==> src/rtl/branch_predictor.sv <==
// Tournament branch predictor: bimodal + gshare tables, a chooser table, and a 4-bit GHR.
// Latency: predictions are combinational from current state; table/GHR updates land one edge later.
// Backpressure: none; an update is accepted on every cycle that upd_valid is high.
module branch_predictor (
  input  logic        clk,
  input  logic        rst_n,
  input  logic [31:0] inst,
  input  logic [31:0] pc,
  output logic        predict1,
  output logic        predict2,
  output logic        prediction,
  output logic [3:0]  ghr_snap,
  input  logic        upd_valid,
  input  logic [31:0] upd_pc,
  input  logic [3:0]  upd_ghr,
  input  logic        upd_actual,
  input  logic        miss1,
  input  logic        miss2
);

  localparam logic [6:0] OPC_BRANCH = 7'b1100011;

  logic [1:0] bim_q [16];
  logic [1:0] bim_d [16];
  logic [1:0] gsh_q [16];
  logic [1:0] gsh_d [16];
  logic [1:0] cho_q [16];
  logic [1:0] cho_d [16];
  logic [3:0] ghr_q;
  logic [3:0] ghr_d;

  logic [3:0] idx;
  logic [3:0] gidx;
  logic [3:0] upd_idx;
  logic [3:0] upd_gidx;
  logic       is_branch;
  logic       p1;
  logic       p2;

  // Only the word-index bits of each PC and the opcode field of inst matter here.
  logic unused_bits;
  assign unused_bits = ^{inst[31:7], pc[31:6], pc[1:0], upd_pc[31:6], upd_pc[1:0]};

  // 2-bit counter step that holds at the rails instead of wrapping.
  function automatic logic [1:0] sat_step(input logic [1:0] cnt, input logic up);
    if (up) begin
      return (cnt == 2'd3) ? cnt : cnt + 2'd1;
    end
    return (cnt == 2'd0) ? cnt : cnt - 2'd1;
  endfunction

  assign idx       = pc[5:2];
  assign gidx      = pc[5:2] ^ ghr_q;
  assign upd_idx   = upd_pc[5:2];
  assign upd_gidx  = upd_pc[5:2] ^ upd_ghr;
  assign is_branch = (inst[6:0] == OPC_BRANCH);

  // Fetch-side lookup from pre-update state; non-branches never predict taken.
  always_comb begin
    p1         = bim_q[idx][1];
    p2         = gsh_q[gidx][1];
    predict1   = is_branch & p1;
    predict2   = is_branch & p2;
    prediction = is_branch & (cho_q[idx][1] ? p2 : p1);
    ghr_snap   = ghr_q;
  end

  // Resolve-side training; GHR is rebuilt from the snapshot that travelled with the branch.
  always_comb begin
    bim_d = bim_q;
    gsh_d = gsh_q;
    cho_d = cho_q;
    ghr_d = ghr_q;
    if (upd_valid) begin
      bim_d[upd_idx]  = sat_step(bim_q[upd_idx], upd_actual);
      gsh_d[upd_gidx] = sat_step(gsh_q[upd_gidx], upd_actual);
      // Chooser only moves when exactly one predictor was wrong; miss1 pushes toward gshare.
      if (miss1 != miss2) begin
        cho_d[upd_idx] = sat_step(cho_q[upd_idx], miss1);
      end
      ghr_d = {upd_ghr[2:0], upd_actual};
    end
  end

  // State registers; reset leaves every counter weakly not-taken / weakly bimodal.
  always_ff @(posedge clk or negedge rst_n) begin
    if (!rst_n) begin
      for (int i = 0; i < 16; i++) begin
        bim_q[i] <= 2'b01;
        gsh_q[i] <= 2'b01;
        cho_q[i] <= 2'b01;
      end
      ghr_q <= 4'b0000;
    end else begin
      bim_q <= bim_d;
      gsh_q <= gsh_d;
      cho_q <= cho_d;
      ghr_q <= ghr_d;
    end
  end

endmodule
==> config.mk <==
export PLATFORM = asap7
export DESIGN_NAME = branch_predictor
export DESIGN_NICKNAME = d
export VERILOG_FILES = /design/src/rtl/branch_predictor.sv
export SDC_FILE = /design/constraint.sdc
export NUM_CORES = 1
export LEC_CHECK = 0
export ABC_AREA = 1
export BUFFER_PORTS_ARGS = -buffer_cell BUFx4_ASAP7_75t_R
export CAP_MARGIN = 40
export CORE_UTILIZATION = 57
export CORNER = BC
export CTS_CLUSTER_SIZE = 8
export DETAILED_ROUTE_END_ITERATION = 8
export PLACE_DENSITY_LB_ADDON = 0.25
export SYNTH_ARGS = -nofsm -noshare
export SYNTH_HDL_FRONTEND = slang
export SYNTH_SLANG_ARGS = --single-unit
==> constraint.sdc <==
# times in ps, capacitances in fF
create_clock -name clk -period 330 [get_ports clk]
set_input_delay 49.5 -clock clk [delete_from_list [all_inputs] [get_ports clk]]
set_output_delay 49.5 -clock clk [all_outputs]
set_load 1 [all_outputs]
==> results of run 1 <==
-- layer usage --
layer / share of wire (%) / global-route usage (%) / up-vias
M7: 0 / 0 / -
M2: 36 / 25.32 / 3905
M4: 11 / 2.304 / 41
M3: 51 / 22.84 / 462
M5: 2.2 / 2.128 / 0
M6: 0 / 0 / 0
M1: - / - / 2623
-- synth_stat cells, drive strengths merged --
library cell	instances	area, um2
AND2	16	1.516
AND3	57	4.986
NAND2	18	1.575
OR2	2	0.1750
INV	129	5.730
BUF	30	2.726
TIEHI	1	0.04374
OAI21	32	3.732
AOI22	20	2.916
AOI21	126	14.70
AND4	2	0.2041
NOR2	133	11.93
OAI22	2	0.2916
XOR2	9	1.458
AO22	16	2.100
XNOR2	3	0.4811
NAND3	4	0.6415
AND5	1	0.1166
DFFASRHQN	100	37.91
AO21	47	4.112
OA21	11	1.123
-- cells in the final DEF (no fill, tap or decap) --
cell          netlist  layout
AOI21x1           126     126
OR2x2               2       2
AO22x1             16      16
XOR2x2              8       8
BUFx3               9       5
DFFASRHQNx1       100     100
AND3x1             57      57
OA21x2             11      11
BUFx4               0      40
NOR2x1            128     128
XOR2x1              1       1
AND5x1              1       1
AND2x2             14      14
AND2x4              2       2
INVx2               2       2
AOI22x1            20      20
INVx3               2       3
INVx5               0       3
NAND3x1             4       4
OAI22x1             2       2
AND4x1              2       2
BUFx12              0       1
CKINVDCx6p67        0       2
INVx1             125     125
NOR2x2              5       5
BUFx6f              5       6
AO21x1             47      47
NAND2x1            18      18
TIEHIx1             1     100
OAI21x1            32      32
XNOR2x2             3       3
-- how the worst max path moves through the flow --
stage | from | end | slack (ps)
2_1_floorplan | upd_pc[4] | gsh_q[19] | 82
3_3_place_gp | upd_pc[2] | gsh_q[30] | 43
3_5_place_dp | upd_pc[2] | gsh_q[30] | 38
4_1_cts | ghr_snap[0] | prediction | 29
5_1_grt | ghr_snap[0] | prediction | 21
6_report | ghr_snap[0] | prediction | 32
-- layout make-up --
type	instances	area [um2]	share of cell area [%]
Clock inverter	6	1.079	0.9847
Sequential cell	100	37.91	34.60
Timing Repair Buffer	42	4.476	4.085
Tap cell	96	2.799	2.555
Tie cell	100	4.374	3.992
Clock buffer	10	1.152	1.051
Inverter	129	5.730	5.230
Multi-Input combinational cell	499	52.05	47.50
-- where the power goes --
part           switching, W  internal (W)
Combinational      0.000536      0.000318
Sequential        0.0000995      0.000672
Clock              0.000175      0.000103
-- flip-flops by register name (all words and copies together) (netlist names) --
signal    count
bim_q        32
cho_q        32
ghr_snap      4
gsh_q        32
-- kinds of logic (layout without fill, tap and decap cells) --
| logic type | after synthesis | after routing | share of synthesized area, % |
|---|---|---|---|
| flops | 100 | 100 | 38.50 |
| other cells | 1 | 100 | 0.04442 |
| buf+inv | 159 | 187 | 8.589 |
| xor+xnor | 12 | 12 | 1.969 |
| simple gates | 233 | 233 | 21.47 |
| compound gates | 254 | 254 | 29.42 |
-- metrics by stage --
| stage | cell area (um2) | setup WS [ps] | utilization (%) | cells | power, W |
|---|---|---|---|---|---|
| CTS | 109.6 | 29.41 | 64.70 | 982 | 0.001906 |
| global route | 109.6 | 21.11 | 64.70 | 982 | 0.001971 |
| global placement | 107.2 | 42.77 | 63.29 | 965 | 0.001607 |
| floorplan | 102.8 | 81.99 | - | 858 | 0.001528 |
| detailed placement | 107.3 | 38.28 | 63.38 | 966 | 0.001633 |
| finish | 109.6 | 31.64 | 64.70 | 982 | 0.001905 |
-- worst max-delay path: cells and delay by family (launching register included) --
kind	cells	cell delay, ps
DFF	1	58
AOI/OAI and AO/OA	4	55
xor gates and xnor gates	1	35
and+or+nand+nor	3	31
buffers and inverters	1	19
==> impl_metrics.tcl, run 1 <==
set metrics [dict create \
    status "completed" \
    period_minus_slack_ps 298.4 \
    p_leak_nw 50.25 \
    tritoncts "built" \
    clk_path_buf_depth 2 \
    m3WireLength_mm 1.021 \
    finalHoldViolations 0 \
    first_pass_iters 4 \
    drtIter0Drc 175 \
    critPathArrivalTime_ps 249 \
    die_y_um 15.14 \
    finalNetCount 987 \
    synthCells 759 \
    hold_path_class "primary input to async pin" \
    clk_latency_ps 51 \
    max_cap_violations 0 \
    die-area_um2 229.3 \
    m4WireLength_um 213 \
    path_clk_slew_ps 24 \
    worst_path_largest_cell_delay_ps 58 \
    area_growth_pct 11.28 \
    rsz0062_at_grt "no" \
    tightest_slew_ps 151.9 \
    rr_endpoint "gsh_q[30]" \
    grt_pass1_vias 6527 \
    netlist_area_um2 98.46 \
    crit_required_ps 281 \
    grt_usage_pct 10.83 \
    start_util_pct 58.14 \
    io_buffer_count 31 \
    ys_types 29 \
    synth-seq-area-share_pct 38.50 \
    hold_ws_ps 12.48 \
    fin_crit_sh_pct 90.41 \
    grt_pass1_wl_mm 3.181 \
    wl_m2_um 704 \
    clock-sinks 100 \
    setup_tns_ps 0 \
    fill_cells 920 \
    ctsHoldBuffers 0 \
    fp.coreArea_um2 169.4 \
    wl_per_cell_um 2.019 \
    viasPerCell 7.160 \
    grt_max_degree 54 \
    max_slew_margin_pct 52.52 \
    synth.avg_cell_area_um2 0.1297 \
    finClkSkew_ps 4.382 \
    p_per_area_mw_per_mm2 17380 \
    finalSetupViolCount 0 \
    wl_mm 1.983 \
    r2r_slack_ps 111 \
    ys_ff_latch 100 \
    path_cells "XOR2x2 -> AO21x1 -> AO21x1 -> NAND2x1 -> OAI21x1 -> NOR2x1 -> NOR2x1 -> AOI21x1 -> BUFx4" \
    layout-drive-gt1-share_pct 12.08 \
    end_kind "output port" \
    fmax_mhz 3352 \
    ir_drop_v 0.005194 \
    ant_nets 0 \
    grt-ovfl-total 0 \
    r2r_start "gsh_q[9]" \
    dpl.hpwl_mm 1.464 \
    diodes 0 \
    htree_levels 3 \
    cts-root-buf "BUFx4" \
    finalMaxSlewViolations 0 \
    routabilityCongestion 0.5881 \
    post_cts_resized 0 \
    r2r_cells 9 \
    critPathLaunchType "register" \
    placementRows 48 \
    io_pins 113 \
    numCtsBuffers 9 \
    num_vias 7031 \
    cp_slowest_cell "DFFASRHQNx1" \
    post-cts-setup-buffers 0 \
    crit_fanout 8 \
    drc 0 \
    yosysWarnings 1 \
    die_w_um 15.14 \
    worst-setup-path-type "register to output port" \
]
(Power assumes the default switching activity.)
==> run 2: changes to the inputs <==
BUFFER_PORTS_ARGS = -buffer_cell BUFx2_ASAP7_75t_R   (was -buffer_cell BUFx4_ASAP7_75t_R)
==> run 2 against run 1 <==
Wire length down 1.6%; final cell count grew 0.41%; sequential share of layout area rose by 0.40 points; clock power down 7.5%; setup slack about the same; global-route usage shrank 0.14 points; sequential power about the same; critical path depth did not move; critical path type unchanged.
==> impl_metrics.tcl, run 2 (synthesis results as in run 1) <==
set metrics [dict create \
    clk_latency_ps 51 \
    path_clk_slew_ps 24 \
    p_per_area_mw_per_mm2 17310 \
    post_cts_resized 0 \
    critPathLaunchType "register" \
    max_slew_margin_pct 54.12 \
    finClkSkew_ps 4.072 \
    fin_crit_sh_pct 90.42 \
    io_buffer_count 31 \
    crit_family "flip-flops" \
    grt-ovfl-total 0 \
    viasPerCell 7.139 \
    hold_path_class "primary input to register" \
    most-common-layout-cells "NOR2x1, AOI21x1, INVx1, DFFASRHQNx1, TIEHIx1" \
    path_cells "XOR2x2 -> AO21x1 -> AO21x1 -> NAND2x1 -> OAI21x1 -> NOR2x1 -> NOR2x1 -> AOI21x1 -> BUFx2" \
    crit_required_ps 281 \
    area_growth_pct 10.01 \
    p_leak_nw 48.93 \
    tritoncts "built" \
    largestRegisters "bim_q: 32 flops, cho_q: 32 flops, gsh_q: 32 flops" \
    die_w_um 15.14 \
    num_vias 7039 \
    dpl.hpwl_mm 1.452 \
    clock-sinks 100 \
    grt_usage_pct 10.69 \
    io_pins 113 \
    start_util_pct 58.14 \
    clk_path_buf_depth 2 \
    layout-drive-gt1-share_pct 12.47 \
    diodes 0 \
    ant_nets 0 \
    max_cap_violations 0 \
    die-area_um2 229.3 \
    setup_tns_ps 0 \
    status "completed" \
    first_pass_iters 4 \
    worst-setup-path-type "register to output port" \
    final_common_cell "NOR2x1" \
    tightest_slew_ps 146.8 \
    fill_cells 921 \
    finalNetCount 991 \
    numCtsBuffers 9 \
    grt_pass1_vias 6403 \
    finalSetupViolCount 0 \
    period_minus_slack_ps 298.4 \
    wl_mm 1.951 \
    grt_pass1_wl_mm 3.145 \
    fmax_mhz 3352 \
    grt_max_degree 35 \
    end_kind "output port" \
    finalMaxSlewViolations 0 \
    crit_fanout 8 \
    worst_path_largest_cell_delay_ps 57 \
    rsz0062_at_grt "no" \
    die_y_um 15.14 \
    finalHoldViolations 0 \
    cts-root-buf "BUFx4" \
    wl_per_cell_um 1.979 \
    dp.cells 970 \
    cp_slowest_cell "DFFASRHQNx1" \
    fin_cells 986 \
    ctsHoldBuffers 0 \
    drtIter0Drc 124 \
    post-cts-setup-buffers 0 \
    drc 0 \
    path_buf_inv 1 \
    fp.coreArea_um2 169.4 \
    ir_drop_v 0.004403 \
    placementRows 48 \
    routabilityCongestion 0.5956 \
    htree_levels 3 \
    critPathArrivalTime_ps 249 \
]
[run 2: where the power goes]
part,leakage [nW],internal [W],total (W),switching (W)
logic,35.8,0.000313,0.000847,0.000534
registers,11.9,0.000672,0.000770,0.0000983
clock network,1.22,0.0000832,0.000258,0.000175
total,48.9,0.00107,0.00188,0.000807
[run 2: worst paths after layout]
check | end | from | cells after the start | slack [ps]
worst max-delay path | prediction | ghr_snap[0] | 9 | 32
worst min-delay path | ghr_snap[3] | upd_ghr[2] | 2 | 12
worst max register to register | cho_q[1] | cho_q[19] | 8 | 115
worst min register to register | bim_q[20] | bim_q[20] | 3 | 48
max in group asynchronous | cho_q[22] | rst_n | 2 | 219
min in group asynchronous | gsh_q[17] | rst_n | 1 | 17
[run 2: layout make-up]
cell class              count  area, um2  share of cell area, %
clock buffers               9     0.9185                 0.8480
clock inverters             7     0.9040                 0.8346
inverters                 129      5.730                  5.290
multi-input cells         499      52.05                  48.05
flip-flops and latches    100      37.91                  35.00
well taps                  96      2.799                  2.584
tie cells                 100      4.374                  4.038
repair buffers             46      3.630                  3.352
[run 2: stage by stage]
stage               total power (W)  hold slack [ps]  instance area, um2  setup slack, ps  utilization, %
floorplan                  0.001528            23.71               102.8            81.99               -
CTS                        0.001876            10.15               108.3            32.66           63.95
finish                     0.001875            11.57               108.3            31.63           63.95
global route               0.001941            8.879               108.3            22.04           63.95
global placement           0.001609            46.58               106.5            47.13           62.88
detailed placement         0.001626            47.21               106.5            44.69           62.88
[run 2: metal layers]
layer  wire (um)  global-route usage [%]
M4           227                   2.512
M2           717                   26.25
M5            42                   2.038
M6             0                       0
M3           964                   21.36
M7             0                       0
==> run 3: changes to the inputs <==
REMOVE_ABC_BUFFERS = 1   (was default)
==> run 3 against run 2 <==
Combinational power is 0.7% higher; first-iteration DRC count is 2.4% lower; clock skew is 0.60 ps lower; largest cell class unchanged; largest power group unchanged; highest routed layer unchanged.
==> impl_metrics.tcl, run 3 (synthesis results as in run 1) <==
set metrics [dict create \
    status "completed" \
    path_cells "XOR2x2 -> AO21x1 -> AO21x1 -> NAND2x1 -> OAI21x1 -> NOR2x1 -> NOR2x1 -> AOI21x1 -> BUFx2" \
    cp-startpoint "ghr_snap[0]" \
    finalSetupViolCount 0 \
    worst_path_largest_cell_delay_ps 56 \
    wl_mm 1.987 \
    most-common-layout-cells "NOR2x1, AOI21x1, INVx1, DFFASRHQNx1, TIEHIx1" \
    seqPwrFrac_pct 40.2 \
    wl_m2_um 730 \
    ir_drop_v 0.004522 \
    final_area_um2 108.9 \
    end_kind "output port" \
    max_slew_margin_pct 71.07 \
    fill_cells 892 \
    p_comb_share_pct 44.5 \
    fp.coreArea_um2 169.4 \
    m4WireLength_um 196 \
    fin_ws_ps 34.33 \
    finalNetCount 991 \
    p_sw_w 0.0007853 \
    ctsHoldBuffers 0 \
    largestRegisters "bim_q: 32 flops, cho_q: 32 flops, gsh_q: 32 flops" \
    place_area_um2 106.6 \
    first_pass_iters 4 \
    grt_usage_pct 11.02 \
    hold_path_class "primary input to async pin" \
    cts-root-buf "BUFx4" \
    crit_required_ps 281 \
    m3WireLength_mm 1.024 \
    diodes 0 \
    finalMaxSlewViolations 0 \
    drc 0 \
    r2r_cells 9 \
    grt-ovfl-total 0 \
    r2r_start "gsh_q[9]" \
    io_buffer_count 31 \
    wl_per_cell_um 2.015 \
    period_minus_slack_ps 295.7 \
    placementRows 48 \
    post-cts-setup-buffers 0 \
    critPathLaunchType "register" \
    ant_nets 0 \
    grt_pass1_wl_mm 3.235 \
    p_per_area_mw_per_mm2 17590 \
    grt_pass1_vias 6534 \
    p_clk_share_pct 15.3 \
    dpl.hpwl_mm 1.483 \
    critPathArrivalTime_ps 246 \
    rr_endpoint "gsh_q[30]" \
    viasPerCell 7.211 \
    numCtsBuffers 9 \
    post-place-ws_ps 30.59 \
    clk_latency_ps 50 \
    internal_power_w 0.001130 \
    fin_crit_sh_pct 89.60 \
    p_leak_nw 49.87 \
    finClkSkew_ps 3.475 \
    die_w_um 15.14 \
    setup_tns_ps 0 \
    tritoncts "built" \
    num_vias 7110 \
    start_util_pct 58.14 \
    htree_levels 3 \
    die_y_um 15.14 \
    max_cap_violations 0 \
    fin_util_pct 64.29 \
    routabilityCongestion 0.5918 \
    tightest_slew_ps 92.59 \
    clk_path_buf_depth 2 \
    finalHoldViolations 0 \
    crit_fanout 8 \
    drtIter0Drc 121 \
    post_cts_resized 0 \
    cp_slowest_cell "DFFASRHQNx1" \
    layout-drive-gt1-share_pct 12.47 \
    area_growth_pct 10.59 \
    clock-sinks 100 \
    io_pins 113 \
    worst-setup-path-type "register to output port" \
    cp-endpoint "prediction" \
    grt_max_degree 47 \
    final_common_cell "NOR2x1" \
    path_clk_slew_ps 21 \
    fmax_mhz 3382 \
    r2r_slack_ps 113 \
    die-area_um2 229.3 \
    rsz0062_at_grt "no" \
    swShare_pct 41.00 \
]
-- run 3: changes by cell type in the layout (fill, tap and decap cells not counted), sizes merged --
cell	before	now
BUF	55	60
CKINVDC	1	0
INV	135	131
-- run 3: how the worst min path moves through the flow --
stage | depth (start not counted) | start | slack (ps) | end
6_report | 2 | rst_n | 11 | bim_q[31]
5_1_grt | 2 | rst_n | 9 | ghr_snap[2]
4_1_cts | 2 | upd_ghr[2] | 12 | ghr_snap[3]
3_5_place_dp | 3 | cho_q[2] | 47 | cho_q[2]
3_3_place_gp | 3 | cho_q[28] | 47 | cho_q[28]
2_1_floorplan | 0 | rst_n | 24 | bim_q[0]
-- run 3: metrics by stage --
step | instances | hold slack (ps) | total power, W
detailed placement | 969 | 47.00 | 0.001629
global route | 986 | 8.662 | 0.001985
global placement | 968 | 46.60 | 0.001601
finish | 986 | 11.47 | 0.001915
floorplan | 828 | 23.71 | 0.001495
CTS | 985 | 11.85 | 0.001915
-- run 3: layout make-up --
class                   count  area (um2)  share of cell area (%)
clock inverters             2      0.1604                  0.1473
multi-input cells         499       52.05                   47.80
well taps                  96       2.799                   2.571
repair buffers             46       4.053                   3.723
tie cells                 100       4.374                   4.017
inverters                 129       5.730                   5.262
flip-flops and latches    100       37.91                   34.82
clock buffers              14       1.808                   1.660
-- run 3: layer usage --
metal / up-vias / track usage, % / part of all wire [%]
M7: - / 0 / 0
M6: 0 / 0 / 0
M5: 0 / 2.128 / 1.8
M4: 37 / 2.148 / 9.9
M3: 479 / 22.78 / 52
M2: 3964 / 26.55 / 37
M1: 2630 / - / -
-- run 3: critical path, delay by kind of cell (launching register included) --
kind / cells / cell delay, ps
AND/OR/NAND/NOR: 3 / 31
AO/OA/AOI/OAI: 4 / 57
XOR/XNOR: 1 / 35
flip-flops: 1 / 56
buffers and inverters: 1 / 16
-- run 3: power groups by stage --
| stage | clock network [W] | logic (W) | registers (W) |
|---|---|---|---|
| final | 0.000293 | 0.000853 | 0.000770 |
| after global routing | 0.000309 | 0.000896 | 0.000780 |
| after CTS | 0.000296 | 0.000849 | 0.000770 |
| after detailed placement | 0 | 0.000845 | 0.000783 |
| after global placement | 0 | 0.000821 | 0.000780 |
| after floorplan | 0 | 0.000727 | 0.000768 |
